**src/rtl/mux_seq_pkg.sv**
```systemverilog
// Shared types and helpers for the mux select sequencer.
package mux_seq_pkg;

  typedef enum logic [0:0] {
    IDLE  = 1'b0,
    DWELL = 1'b1
  } state_t;

  localparam int SEL_W_DEF = 2;
  localparam int N_IN_DEF  = 4;
  localparam int HOLD_DEF  = 1;
  localparam int GRAY_W    = 32;

  function automatic logic [GRAY_W-1:0] bin2gray(input logic [GRAY_W-1:0] b);
    return b ^ (b >> 1);
  endfunction

endpackage

```
**src/rtl/mux_select_sequencer_dwell.sv**
```systemverilog
// mux_dwell_counter: loadable down-counter timing how long S dwells on a channel.
module mux_dwell_counter #(
  parameter  int HOLD = 1,
  localparam int CW   = $clog2(HOLD + 1)
) (
  input  logic          clk,
  input  logic          rst,
  input  logic          load,
  input  logic          clr,
  input  logic [CW-1:0] load_val,
  output logic          zero
);

  logic [CW-1:0] cnt;

  // Count down to zero and park there until reloaded
  always_ff @(posedge clk) begin
    if (rst) begin
      cnt <= {CW{1'b0}};
    end else if (clr) begin
      cnt <= {CW{1'b0}};
    end else if (load) begin
      cnt <= load_val;
    end else if (cnt != {CW{1'b0}}) begin
      cnt <= cnt - CW'(1);
    end else begin
      cnt <= cnt;
    end
  end

  assign zero = (cnt == {CW{1'b0}});

endmodule

```
**src/rtl/mux_select_sequencer.sv**
```systemverilog
// Sweeps the 4:1 mux select, samples F per channel into SAMPLE and a serial BIT_OUT.
// Define MUX_SEQ_GRAY_EN to step S in Gray order instead of binary.
module mux_select_sequencer
  import mux_seq_pkg::*;
#(
  parameter int SEL_W = SEL_W_DEF,
  parameter int N_IN  = N_IN_DEF,
  parameter int HOLD  = HOLD_DEF
) (
  input  logic             CLK,
  input  logic             RST,
  input  logic             START,
  input  logic             MODE,
  input  logic             STOP,
  input  logic             F,
  output logic [SEL_W-1:0] S,
  output logic [N_IN-1:0]  SAMPLE,
  output logic             SAMPLE_VALID,
  output logic             BIT_OUT,
  output logic             BIT_VALID,
  output logic             BUSY
);

  localparam int CW = $clog2(HOLD + 1);
  localparam logic [CW-1:0]    LOAD_VAL = CW'(HOLD - 1);
  localparam logic [SEL_W-1:0] LAST_CH  = SEL_W'(N_IN - 1);

  state_t           state;
  logic [SEL_W-1:0] ch;
  logic             mode_lat;
  logic [N_IN-1:0]  shadow;
  logic [N_IN-1:0]  shadow_next;

  logic zero;
  logic last;
  logic go_start;
  logic do_cap;
  logic stay;
  logic abort;
  logic cnt_load;
  logic cnt_clr;

  function automatic logic [SEL_W-1:0] sel_of(input logic [SEL_W-1:0] c);
`ifdef MUX_SEQ_GRAY_EN
    return SEL_W'(bin2gray(GRAY_W'(c)));
`else
    return c;
`endif
  endfunction

  mux_dwell_counter #(.HOLD(HOLD)) u_dwell (
    .clk      (CLK),
    .rst      (RST),
    .load     (cnt_load),
    .clr      (cnt_clr),
    .load_val (LOAD_VAL),
    .zero     (zero)
  );

  // A last-channel capture always completes, even when STOP arrives with it
  assign last     = (ch == LAST_CH);
  assign go_start = (state == IDLE) && START && !STOP;
  assign do_cap   = (state == DWELL) && zero && (!STOP || last);
  assign stay     = do_cap && !(last && (!mode_lat || STOP));
  assign abort    = (state == DWELL) && STOP && !(zero && last);
  assign cnt_load = go_start || stay;
  assign cnt_clr  = abort || (do_cap && !stay);

  // Shadow word with the bit currently on F merged in at the select position
  always_comb begin
    shadow_next    = shadow;
    shadow_next[S] = F;
  end

  // Sequencer FSM with registered outputs
  always_ff @(posedge CLK) begin
    if (RST) begin
      state        <= IDLE;
      ch           <= {SEL_W{1'b0}};
      S            <= {SEL_W{1'b0}};
      mode_lat     <= 1'b0;
      shadow       <= {N_IN{1'b0}};
      SAMPLE       <= {N_IN{1'b0}};
      SAMPLE_VALID <= 1'b0;
      BIT_OUT      <= 1'b0;
      BIT_VALID    <= 1'b0;
      BUSY         <= 1'b0;
    end else begin
      SAMPLE_VALID <= 1'b0;
      BIT_VALID    <= 1'b0;
      case (state)
        IDLE: begin
          if (go_start) begin
            state    <= DWELL;
            ch       <= {SEL_W{1'b0}};
            S        <= sel_of({SEL_W{1'b0}});
            mode_lat <= MODE;
            BUSY     <= 1'b1;
          end else begin
            state <= IDLE;
            BUSY  <= 1'b0;
          end
        end
        DWELL: begin
          if (abort) begin
            state <= IDLE;
            ch    <= {SEL_W{1'b0}};
            S     <= {SEL_W{1'b0}};
            BUSY  <= 1'b0;
          end else if (do_cap) begin
            shadow    <= shadow_next;
            BIT_OUT   <= F;
            BIT_VALID <= 1'b1;
            ch        <= ch + SEL_W'(1);
            S         <= sel_of(ch + SEL_W'(1));
            if (last) begin
              SAMPLE       <= shadow_next;
              SAMPLE_VALID <= 1'b1;
            end else begin
              SAMPLE <= SAMPLE;
            end
            if (stay) begin
              state <= DWELL;
              BUSY  <= 1'b1;
            end else begin
              state <= IDLE;
              BUSY  <= 1'b0;
            end
          end else begin
            state <= DWELL;
          end
        end
        default: begin
          state <= IDLE;
          ch    <= {SEL_W{1'b0}};
          S     <= {SEL_W{1'b0}};
          BUSY  <= 1'b0;
        end
      endcase
    end
  end

endmodule
```
**config.mk**
```make
export PLATFORM = asap7
export DESIGN_NAME = mux_select_sequencer
export DESIGN_NICKNAME = d
export VERILOG_FILES = /design/src/rtl/mux_seq_pkg.sv /design/src/rtl/mux_select_sequencer_dwell.sv /design/src/rtl/mux_select_sequencer.sv
export SDC_FILE = /design/constraint.sdc
export NUM_CORES = 1
export LEC_CHECK = 0
export ABC_AREA = 1
export BUFFER_PORTS_ARGS = -buffer_cell BUFx2_ASAP7_75t_R
export CORE_MARGIN = 1
export CORE_UTILIZATION = 50
export CORNER = TC
export DETAILED_ROUTE_END_ITERATION = 6
export GPL_TIMING_DRIVEN = 0
export PLACE_DENSITY = 0.72
export REMOVE_ABC_BUFFERS = 1
export SYNTH_ARGS = -nofsm -noshare
export SYNTH_HDL_FRONTEND = slang
export SYNTH_SLANG_ARGS = --single-unit
export TNS_END_PERCENT = 1
```
**constraint.sdc**
```tcl
# times in ps, capacitances in fF
create_clock -name CLK -period 283 [get_ports CLK]
set_input_delay 28.3 -clock CLK [delete_from_list [all_inputs] [get_ports CLK]]
set_output_delay 28.3 -clock CLK [all_outputs]
set_load 0.5 [all_outputs]
```
==> results of run 1 <==
-- Yosys cell counts --
library cell / count / share of area [%]
OAI21x1: 15 / 13
AO21x1: 4 / 2.7
NOR2x1: 22 / 15
NOR3x1: 2 / 2.4
TIELOx1: 1 / 0.33
BUFx6f: 2 / 2.2
INVx3: 1 / 0.55
NAND2x2: 1 / 1.1
NOR2x2: 2 / 2.2
INVx2: 5 / 2.2
DFFHQNx1: 16 / 36
BUFx2: 1 / 0.55
INVx4: 1 / 0.67
AND2x2: 1 / 0.67
BUFx3: 1 / 0.67
NAND3x1: 1 / 1.2
NAND2x1: 8 / 5.3
INVx1: 15 / 5.0
AOI21x1: 8 / 7.1
AND3x1: 1 / 0.67
BUFx4f: 1 / 0.89
-- metrics by stage --
stage / util, % / hold WS [ps] / cells / instance area, um^2 / total power, mW
after floorplan: - / 23.01 / 104 / 12.57 / 0.08852
after global placement: 59.63 / 52.73 / 155 / 14.71 / 0.09358
after detailed placement: 59.63 / 53.17 / 155 / 14.71 / 0.09381
after CTS: 60.99 / 3.041 / 159 / 15.05 / 0.1308
after global routing: 60.99 / 0.09753 / 159 / 15.05 / 0.1344
final: 60.99 / 2.322 / 159 / 15.05 / 0.1301
-- worst paths after layout --
| kind | cells after the start | startpoint | end |
|---|---|---|---|
| max | 2 | ch[0]$_SDFFE_PP0P_ | S[0] |
| min | 2 | RST | mode_lat$_SDFFE_PP0P_ |
| max reg2reg | 4 | ch[1]$_SDFFE_PP0P_ | shadow[2]$_SDFFE_PP0P_ |
| min reg2reg | 1 | SAMPLE[3]$_SDFFE_PP0P_ | SAMPLE[3]$_SDFFE_PP0P_ |
-- state kept, by name, indices dropped and copies added, names as in the netlist --
register,flops
SAMPLE,4
SAMPLE_VALID,1
BUSY,1
BIT_VALID,1
state,1
u_dwell.cnt,1
mode_lat,1
ch,2
shadow,3
BIT_OUT,1
-- where the power goes --
group          total [mW]  switching, mW  internal [mW]
sequential         0.0718        0.00289         0.0689
combinational      0.0189         0.0124        0.00651
clock              0.0394         0.0221         0.0174
total               0.130         0.0373         0.0927
-- layout make-up --
class / instances / area [um^2]
Tap cell: 36 / 1.050
Timing Repair Buffer: 15 / 1.094
Inverter: 22 / 1.108
Sequential cell: 16 / 4.666
Fill cell: 147 / 9.623
Clock buffer: 4 / 0.3353
Tie cell: 1 / 0.04374
Multi-Input combinational cell: 65 / 6.751
-- cells by family after synthesis --
logic type             Yosys count  share of synthesized area [%]
AO/OA/AOI/OAI                   27                          23.09
AND/OR/NAND/NOR                 38                          28.30
buffers and inverters           27                          12.76
other                            1                         0.3330
flip-flops                      16                          35.52
-- layout by cell type (no fill, tap or decap), types with 2 or more instances in the layout --
cell	count
NOR2x1	22
DFFHQNx1	16
BUFx2	18
NAND2x1	8
AOI21x1	8
NOR2x2	2
NOR3x1	2
INVx1	15
OAI21x1	15
INVx2	5
AO21x1	4
-- layer usage --
metal  up-vias  global-route usage, %  part of all wire (%)
M7           -                      0                     0
M6           0                      0                     0
M5           0                  2.560                   4.5
M4          11                  2.087                   7.9
M3          34                  10.50                    49
M2         410                  10.25                    37
M1         356                      -                     -
==> flow_summary_export.csv, run 1 <==
group,metric,value,unit
timing,setup_viol,0,
route,postRouteWirelength,177,um
synthesis,ys_warn_count,1,
finish,num-nets-final,130,
synthesis,syn_inst,109,
synthesis,synth-seq-area-share,35.52,%
worst_setup_path,r2r_slack,74,ps
clocking,hold_buffers,0,
route,wl_m2,66,um
route,drtPass1Iterations,2,
timing,fin_crit_sh,76.56,%
clocking,clockBufferDepth,2,
synthesis,ys_ff_latch,16,
power_and_ir_drop,p_per_area,8646,nW/um^2
worst_setup_path,cp-start-kind,"register",
timing,final.min_clock_period,216.7,ps
clocking,cts_made_buffers,3,
die,ios,16,
power_and_ir_drop,p_leak,12.34,nW
clocking,post_cts.repair.setup_buffers,0,
worst_setup_path,cp_num_buf_inv,2,
grt,grt_pass1_wl,336,um
timing,fin_setup_tns,0,ps
worst_setup_path,cp_cell_sequence,"INVx2, BUFx2",
clocking,cts_tree,"built",
die,dieHeight,7.125,um
finish,synthToLayoutAreaGrowth,14.54,%
grt,first_global_vias,851,
route,dr_wl_m3,87,um
worst_setup_path,cp-end-kind,"primary output",
die,die_w,7.125,um
worst_setup_path,crit_slowest_cell,"DFFHQNx1",
grt,grt.overflow.total,0,
worst_setup_path,crit_arrival,188,ps
die,die-area,50.77,um^2
timing,slew_viol_final,0,
synthesis,yosysUniqueCellTypes,21,
finish,layout-drive-gt1-share,24.39,%
placement,dp_hpwl,151.7,um
placement,dp_slack,69.73,ps
timing,relSlewSlack,72.35,%
placement,gp_congestion,0.4740,
clocking,ctsResizeCount,0,
route,wl_per_cell,1.113,um
power_and_ir_drop,peakVddDrop,3.734,mV
route,first_iter_violations,8,
timing,timing.final.ws_setup,66.35,ps
timing,clock_skew,4.308,ps
route,num_vias,811,
worst_setup_path,crit_fanout,6,
worst_setup_path,crit_type,"register to primary output",
clocking,htreeDepth,1,
route,ant_nets,0,
grt,grt_usage,5.209,%
synthesis,syn_avg_cell_area,0.1205,um^2
die,rows,18,
synthesis,syn-cell-area,13.14,um^2
timing,rsz0062_at_grt,"no",
route,post-route-drc-count,0,
grt,grt_max_degree,10,
worst_setup_path,cp_top_family,"flip-flops",
worst_setup_path,required,255,ps
job,cap_violations,0,
clocking,insertion_delay,45,ps
timing,hold_viol_final,0,
timing,tightest_slew,88.47,ps
clocking,cts-root-buf,"BUFx2",
clocking,clk_pin_slew,31,ps
finish,antenna_cells,0,
die,core,24.67,um^2
worst_hold_path,min_path_type,"primary input to register",
timing,fmax,4616,MHz
placement,portBuffers,15,
route,vias_per_cell,5.101,
die,start_util,53.25,%
worst_setup_path,critPathMaxStageDelay,87,ps
clocking,numClockSinks,16,
route,dr_wl_m4,14,um
outcome,outcome,"completed",
Power figures use the tool's default switching activity.
==> inputs of run 2 (changes only) <==
clock period = 200 ps   (was 283 ps; I/O delays follow)
==> flow_summary_export.csv, run 2 (synthesized netlist as in run 1, its figures left out) <==
group,metric,value,unit
route,ant_nets,0,
worst_setup_path,cp-end-kind,"register",
grt,grt_usage,5.267,%
worst_hold_path,min_path_type,"primary input to register",
worst_setup_path,cp-start-kind,"register",
finish,stdcell_count,170,
route,postRouteWirelength,194,um
worst_setup_path,critPathMaxStageDelay,81,ps
placement,dp_hpwl,151.7,um
clocking,cts_made_buffers,3,
clocking,insertion_delay,44,ps
worst_hold_path,min_path_cells,3,
worst_hold_path,worstHoldEndpoint,"state$_SDFF_PP0_",
die,die-area,50.77,um^2
timing,fin_setup_tns,0,ps
worst_hold_path,holdCritStartpoint,"RST",
worst_setup_path,crit_type,"register to register",
route,dr_wl_m4,12,um
placement,dp_cells,155,
die,die_w,7.125,um
clocking,cts-root-buf,"BUFx2",
finish,final_common_cell,"NOR2x1",
clocking,clk_pin_slew,30,ps
worst_setup_path,crit_arrival,228,ps
timing,relSlewSlack,81.66,%
finish,synthToLayoutAreaGrowth,22.42,%
route,first_iter_violations,11,
grt,first_global_vias,865,
die,start_util,53.25,%
worst_setup_path,crit_path_frequent_cell,"NOR2x1",
finish,num-nets-final,141,
route,post-route-drc-count,0,
clocking,htreeDepth,1,
worst_setup_path,r2r_slack,7,ps
timing,fmax,5183,MHz
worst_setup_path,required,235,ps
power_and_ir_drop,peakVddDrop,5.447,mV
power_and_ir_drop,netSwitchingFraction,28.52,%
power_and_ir_drop,internal-power,0.1353,mW
power_and_ir_drop,seqPwrFrac,53.3,%
power_and_ir_drop,pwr-share-clk,29.4,%
placement,portBuffers,15,
route,drtPass1Iterations,2,
route,num_vias,859,
worst_setup_path,crit_fanout,5,
timing,setup_viol,0,
finish,largest_register_ffs,4,
worst_setup_path,r2r-end,"BIT_OUT$_SDFFE_PP0P_",
worst_setup_path,cp_num_buf_inv,1,
clocking,numClockSinks,16,
die,rows,18,
clocking,cts_tree,"built",
worst_setup_path,cp_top_family,"flip-flops",
timing,final.min_clock_period,193.0,ps
die,ios,16,
timing,fin_crit_sh,96.48,%
grt,grt_max_degree,10,
grt,grt_pass1_wl,342,um
die,core,24.67,um^2
route,wl_m2,73,um
worst_setup_path,cp_cell_sequence,"NOR2x2, INVx2, AOI21x1, NOR2x1, NOR2x1",
timing,clock_skew,3.655,ps
finish,top_regs,"SAMPLE x4, shadow x3, ch x2",
power_and_ir_drop,p_per_area,11770,nW/um^2
route,wl_per_cell,1.141,um
power_and_ir_drop,p_sw,0.05398,mW
finish,regMostFlops,"SAMPLE",
power_and_ir_drop,comb_power_share,17.2,%
finish,antenna_cells,0,
worst_setup_path,reg2reg_depth,5,
power_and_ir_drop,p_leak,14.30,nW
route,top_layer,"M5",
finish,layout.cells.most_common_list,"22 x NOR2x1, 21 x BUFx2, 15 x INVx1, 15 x OAI21x1, 13 x DFFHQNx1",
placement,gp_congestion,0.4740,
worst_setup_path,rr_startpoint,"ch[0]$_SDFFE_PP0P_",
job,cap_violations,0,
die,dieHeight,7.125,um
route,dr_wl_m3,99,um
timing,hold_viol_final,0,
power_and_ir_drop,p_total,0.1893,mW
route,vias_per_cell,5.053,
worst_setup_path,cp.depth,5,
timing,slew_viol_final,0,
clocking,clockBufferDepth,2,
outcome,outcome,"completed",
finish,layout-drive-gt1-share,32.84,%
worst_setup_path,crit_slowest_cell,"DFFHQNx2",
timing,tightest_slew,58.68,ps
grt,grt.overflow.total,0,
timing,rsz0062_at_grt,"no",
==> run 2: cell count changes in the layout (fill, tap and decap cells not counted) <==
cell,change
DFFHQNx1,-3
DFFHQNx2,+3
BUFx3,+7
INVx2,-1
BUFx2,+3
INVx3,+1
BUFx6f,+1
==> run 2: final cells by class <==
| cell class | count | area, um^2 |
|---|---|---|
| clock buffers | 4 | 0.3353 |
| fillers | 145 | 8.588 |
| inverters | 22 | 1.123 |
| multi-input cells | 65 | 6.751 |
| flip-flops and latches | 16 | 4.709 |
| well taps | 36 | 1.050 |
| tie cells | 1 | 0.04374 |
| repair buffers | 26 | 2.070 |
==> run 2: how the worst max path moves through the flow <==
stage	startpoint	to
after floorplan	ch[1]$_SDFFE_PP0P_	shadow[0]$_SDFFE_PP0P_
after global placement	ch[1]$_SDFFE_PP0P_	shadow[2]$_SDFFE_PP0P_
after detailed placement	ch[1]$_SDFFE_PP0P_	shadow[2]$_SDFFE_PP0P_
after CTS	ch[0]$_SDFFE_PP0P_	BIT_OUT$_SDFFE_PP0P_
after global routing	ch[0]$_SDFFE_PP0P_	BIT_OUT$_SDFFE_PP0P_
final	ch[0]$_SDFFE_PP0P_	BIT_OUT$_SDFFE_PP0P_
==> run 2: layer usage <==
layer	up-vias	track usage (%)
M6	0	0
M2	441	10.40
M4	11	2.003
M3	29	10.69
M5	0	2.560
M1	378	-
M7	-	0
==> run 2: per-stage QoR <==
stage | area [um^2] | util [%] | worst slack, ps | hold WS [ps]
after floorplan | 12.57 | - | 1.326 | 14.71
after global routing | 16.08 | 65.19 | 0.2289 | 7.699
after CTS | 15.34 | 62.17 | 1.771 | 0.4238
after global placement | 14.71 | 59.63 | -12.59 | 47.81
final | 16.08 | 65.19 | 7.049 | 9.094
after detailed placement | 14.71 | 59.63 | -13.27 | 48.28
==> run 2: repair_timing <==
item                                    in CTS  in global routing
endpoints found under the hold margin        4                  1
endpoints found under the setup margin      10                  6
hold buffers                                 2                  1
setup buffers                                1                  7
pin swaps                                    0                  0
resized for setup                            4                  0
==> run 2: worst min-delay path: stages <==
cell     delay [ps]
BUFx2            13
BUFx2            27
AOI21x1          12
==> run 2: power groups by stage <==
stage	Clock [mW]	Sequential (mW)	Combinational (mW)
after floorplan	0	0.105	0.0200
after global placement	0	0.106	0.0268
after detailed placement	0	0.106	0.0270
after CTS	0.0564	0.101	0.0287
after global routing	0.0600	0.101	0.0344
final	0.0557	0.101	0.0326
==> inputs of run 3 (changes only) <==
GPL_TIMING_DRIVEN = not set   (was 0)
==> flow_summary_export.csv, run 3 (synthesized netlist as in run 1, its figures left out) <==
group,metric,value,unit
outcome,outcome,"completed",
worst_setup_path,required,180,ps
worst_hold_path,min_path_type,"primary input to register",
finish,largest_register_ffs,4,
worst_setup_path,crit_path_frequent_cell,"BUFx3",
worst_setup_path,cp_cell_sequence,"BUFx3, INVx4, BUFx3",
route,postRouteWirelength,188,um
die,die_w,7.125,um
worst_setup_path,r2r_slack,9,ps
timing,slew_viol_final,0,
timing,rsz0062_at_grt,"yes",
power_and_ir_drop,internal-power,0.1338,mW
finish,fillers,146,
worst_setup_path,crit_arrival,175,ps
route,wl_per_cell,1.126,um
worst_setup_path,crit_slowest_cell,"DFFHQNx1",
die,core,24.67,um^2
finish,synthToLayoutAreaGrowth,20.09,%
grt,grt_usage,5.381,%
route,drtPass1Iterations,3,
placement,dp_slack,6.754,ps
route,num_vias,850,
clocking,clk_pin_slew,29,ps
power_and_ir_drop,pwr-share-clk,29.2,%
power_and_ir_drop,peakVddDrop,6.752,mV
timing,relSlewSlack,82.45,%
die,dieHeight,7.125,um
timing,hold_viol_final,0,
clocking,cts_tree,"built",
timing,final.min_clock_period,194.8,ps
clocking,clockBufferDepth,2,
die,ios,16,
power_and_ir_drop,p_per_area,11800,nW/um^2
route,post-route-drc-count,0,
route,first_iter_violations,44,
placement,portBuffers,15,
worst_setup_path,cp-start-kind,"register",
finish,layout.cells.most_common_list,"22 x NOR2x1, 19 x BUFx2, 15 x DFFHQNx1, 15 x INVx1, 15 x OAI21x1",
worst_setup_path,critPathMaxStageDelay,68,ps
power_and_ir_drop,p_leak,13.75,nW
route,ant_nets,0,
timing,setup_viol,0,
finish,antenna_cells,0,
worst_setup_path,crit_type,"register to primary output",
clocking,insertion_delay,44,ps
finish,top_regs,"SAMPLE x4, shadow x3, ch x2",
grt,grt_pass1_wl,344,um
finish,layout-drive-gt1-share,29.77,%
placement,dp_hpwl,159.7,um
worst_setup_path,cp-end-kind,"primary output",
power_and_ir_drop,seqPwrFrac,53.7,%
power_and_ir_drop,netSwitchingFraction,28.15,%
power_and_ir_drop,comb_power_share,17.0,%
clocking,cts_made_buffers,3,
grt,grt_max_degree,10,
grt,grt.overflow.total,0,
die,start_util,53.25,%
placement,gp_congestion,0.4803,
die,die-area,50.77,um^2
worst_setup_path,cp_num_buf_inv,3,
finish,regMostFlops,"SAMPLE",
timing,clock_skew,3.531,ps
timing,fin_crit_sh,97.40,%
timing,fmax,5134,MHz
route,vias_per_cell,5.090,
clocking,numClockSinks,16,
worst_setup_path,cp_top_family,"flip-flops",
worst_setup_path,crit_fanout,4,
grt,first_global_vias,839,
die,rows,18,
clocking,htreeDepth,1,
power_and_ir_drop,p_sw,0.05242,mW
clocking,cts-root-buf,"BUFx2",
finish,num-nets-final,138,
finish,final_common_cell,"NOR2x1",
timing,tightest_slew,56.17,ps
timing,timing.final.ws_setup,5.201,ps
job,cap_violations,0,
timing,hold_slack,2.942,ps
==> run 3: cell types whose count changed in the layout (fill, tap and decap cells not counted) <==
cell      change
BUFx2         -2
BUFx6f        -1
DFFHQNx1      +2
DFFHQNx2      -2
INVx3         -1
INVx4         +1
==> run 3: worst register-to-register path: stages, from the launching register on <==
cell and delay (ps):
DFFHQNx2 80, INVx4 19, NAND2x1 17, AOI21x1 31
NOR2x1 19, NOR2x1 14
==> run 3: path summary, 6_finish.rpt <==
check	from	to	cells after the start
hold / removal	F	SAMPLE[3]$_SDFFE_PP0P_	3
setup / recovery	ch[1]$_SDFFE_PP0P_	S[1]	3
hold reg to reg	SAMPLE[3]$_SDFFE_PP0P_	SAMPLE[3]$_SDFFE_PP0P_	1
setup reg to reg	state$_SDFF_PP0_	BIT_OUT$_SDFFE_PP0P_	5
==> run 3: cell type report <==
type	instances	area, um^2	share of cell area (%)
Multi-Input combinational cell	65	6.751	42.79
Sequential cell	16	4.680	29.67
Timing Repair Buffer	23	1.779	11.28
Inverter	22	1.137	7.209
Tap cell	36	1.050	6.654
Clock buffer	4	0.3353	2.126
Tie cell	1	0.04374	0.2773
==> run 3: repair_timing <==
item / in CTS / in global routing
gates resized for setup: 1 / 3
hold endpoints to repair: 3 / 0
gates cloned: 0 / 0
endpoints found under the setup margin: 2 / 4
setup buffers: 2 / 0
hold buffers: 2 / 0
pin swaps: 0 / 0
==> run 3: per-stage QoR <==
step / power, mW / cell area [um^2] / instances / setup TNS, ps / util (%)
3_3_place_gp: 0.1343 / 15.15 / 160 / 0 / 61.41
6_report: 0.1862 / 15.78 / 167 / 0 / 63.95
5_1_grt: 0.1921 / 15.78 / 167 / -1.411 / 63.95
3_5_place_dp: 0.1346 / 15.15 / 160 / 0 / 61.41
2_1_floorplan: 0.1252 / 12.57 / 104 / 0 / -
4_1_cts: 0.1867 / 15.82 / 168 / 0 / 64.13
==> run 3: power groups by stage <==
stage | registers, mW | logic, mW | clock network, mW
3_3_place_gp | 0.104 | 0.0302 | 0
5_1_grt | 0.100 | 0.0335 | 0.0584
6_report | 0.100 | 0.0317 | 0.0544
2_1_floorplan | 0.105 | 0.0200 | 0
3_5_place_dp | 0.104 | 0.0304 | 0
4_1_cts | 0.100 | 0.0319 | 0.0548
==> run 3: metal layers <==
metal	vias up	wire [um]	GRT usage, %
M3	28	98	11.19
M6	0	0	0
M5	0	7	2.560
M1	372	-	-
M2	441	67	10.08
M7	-	0	0
M4	9	14	2.337
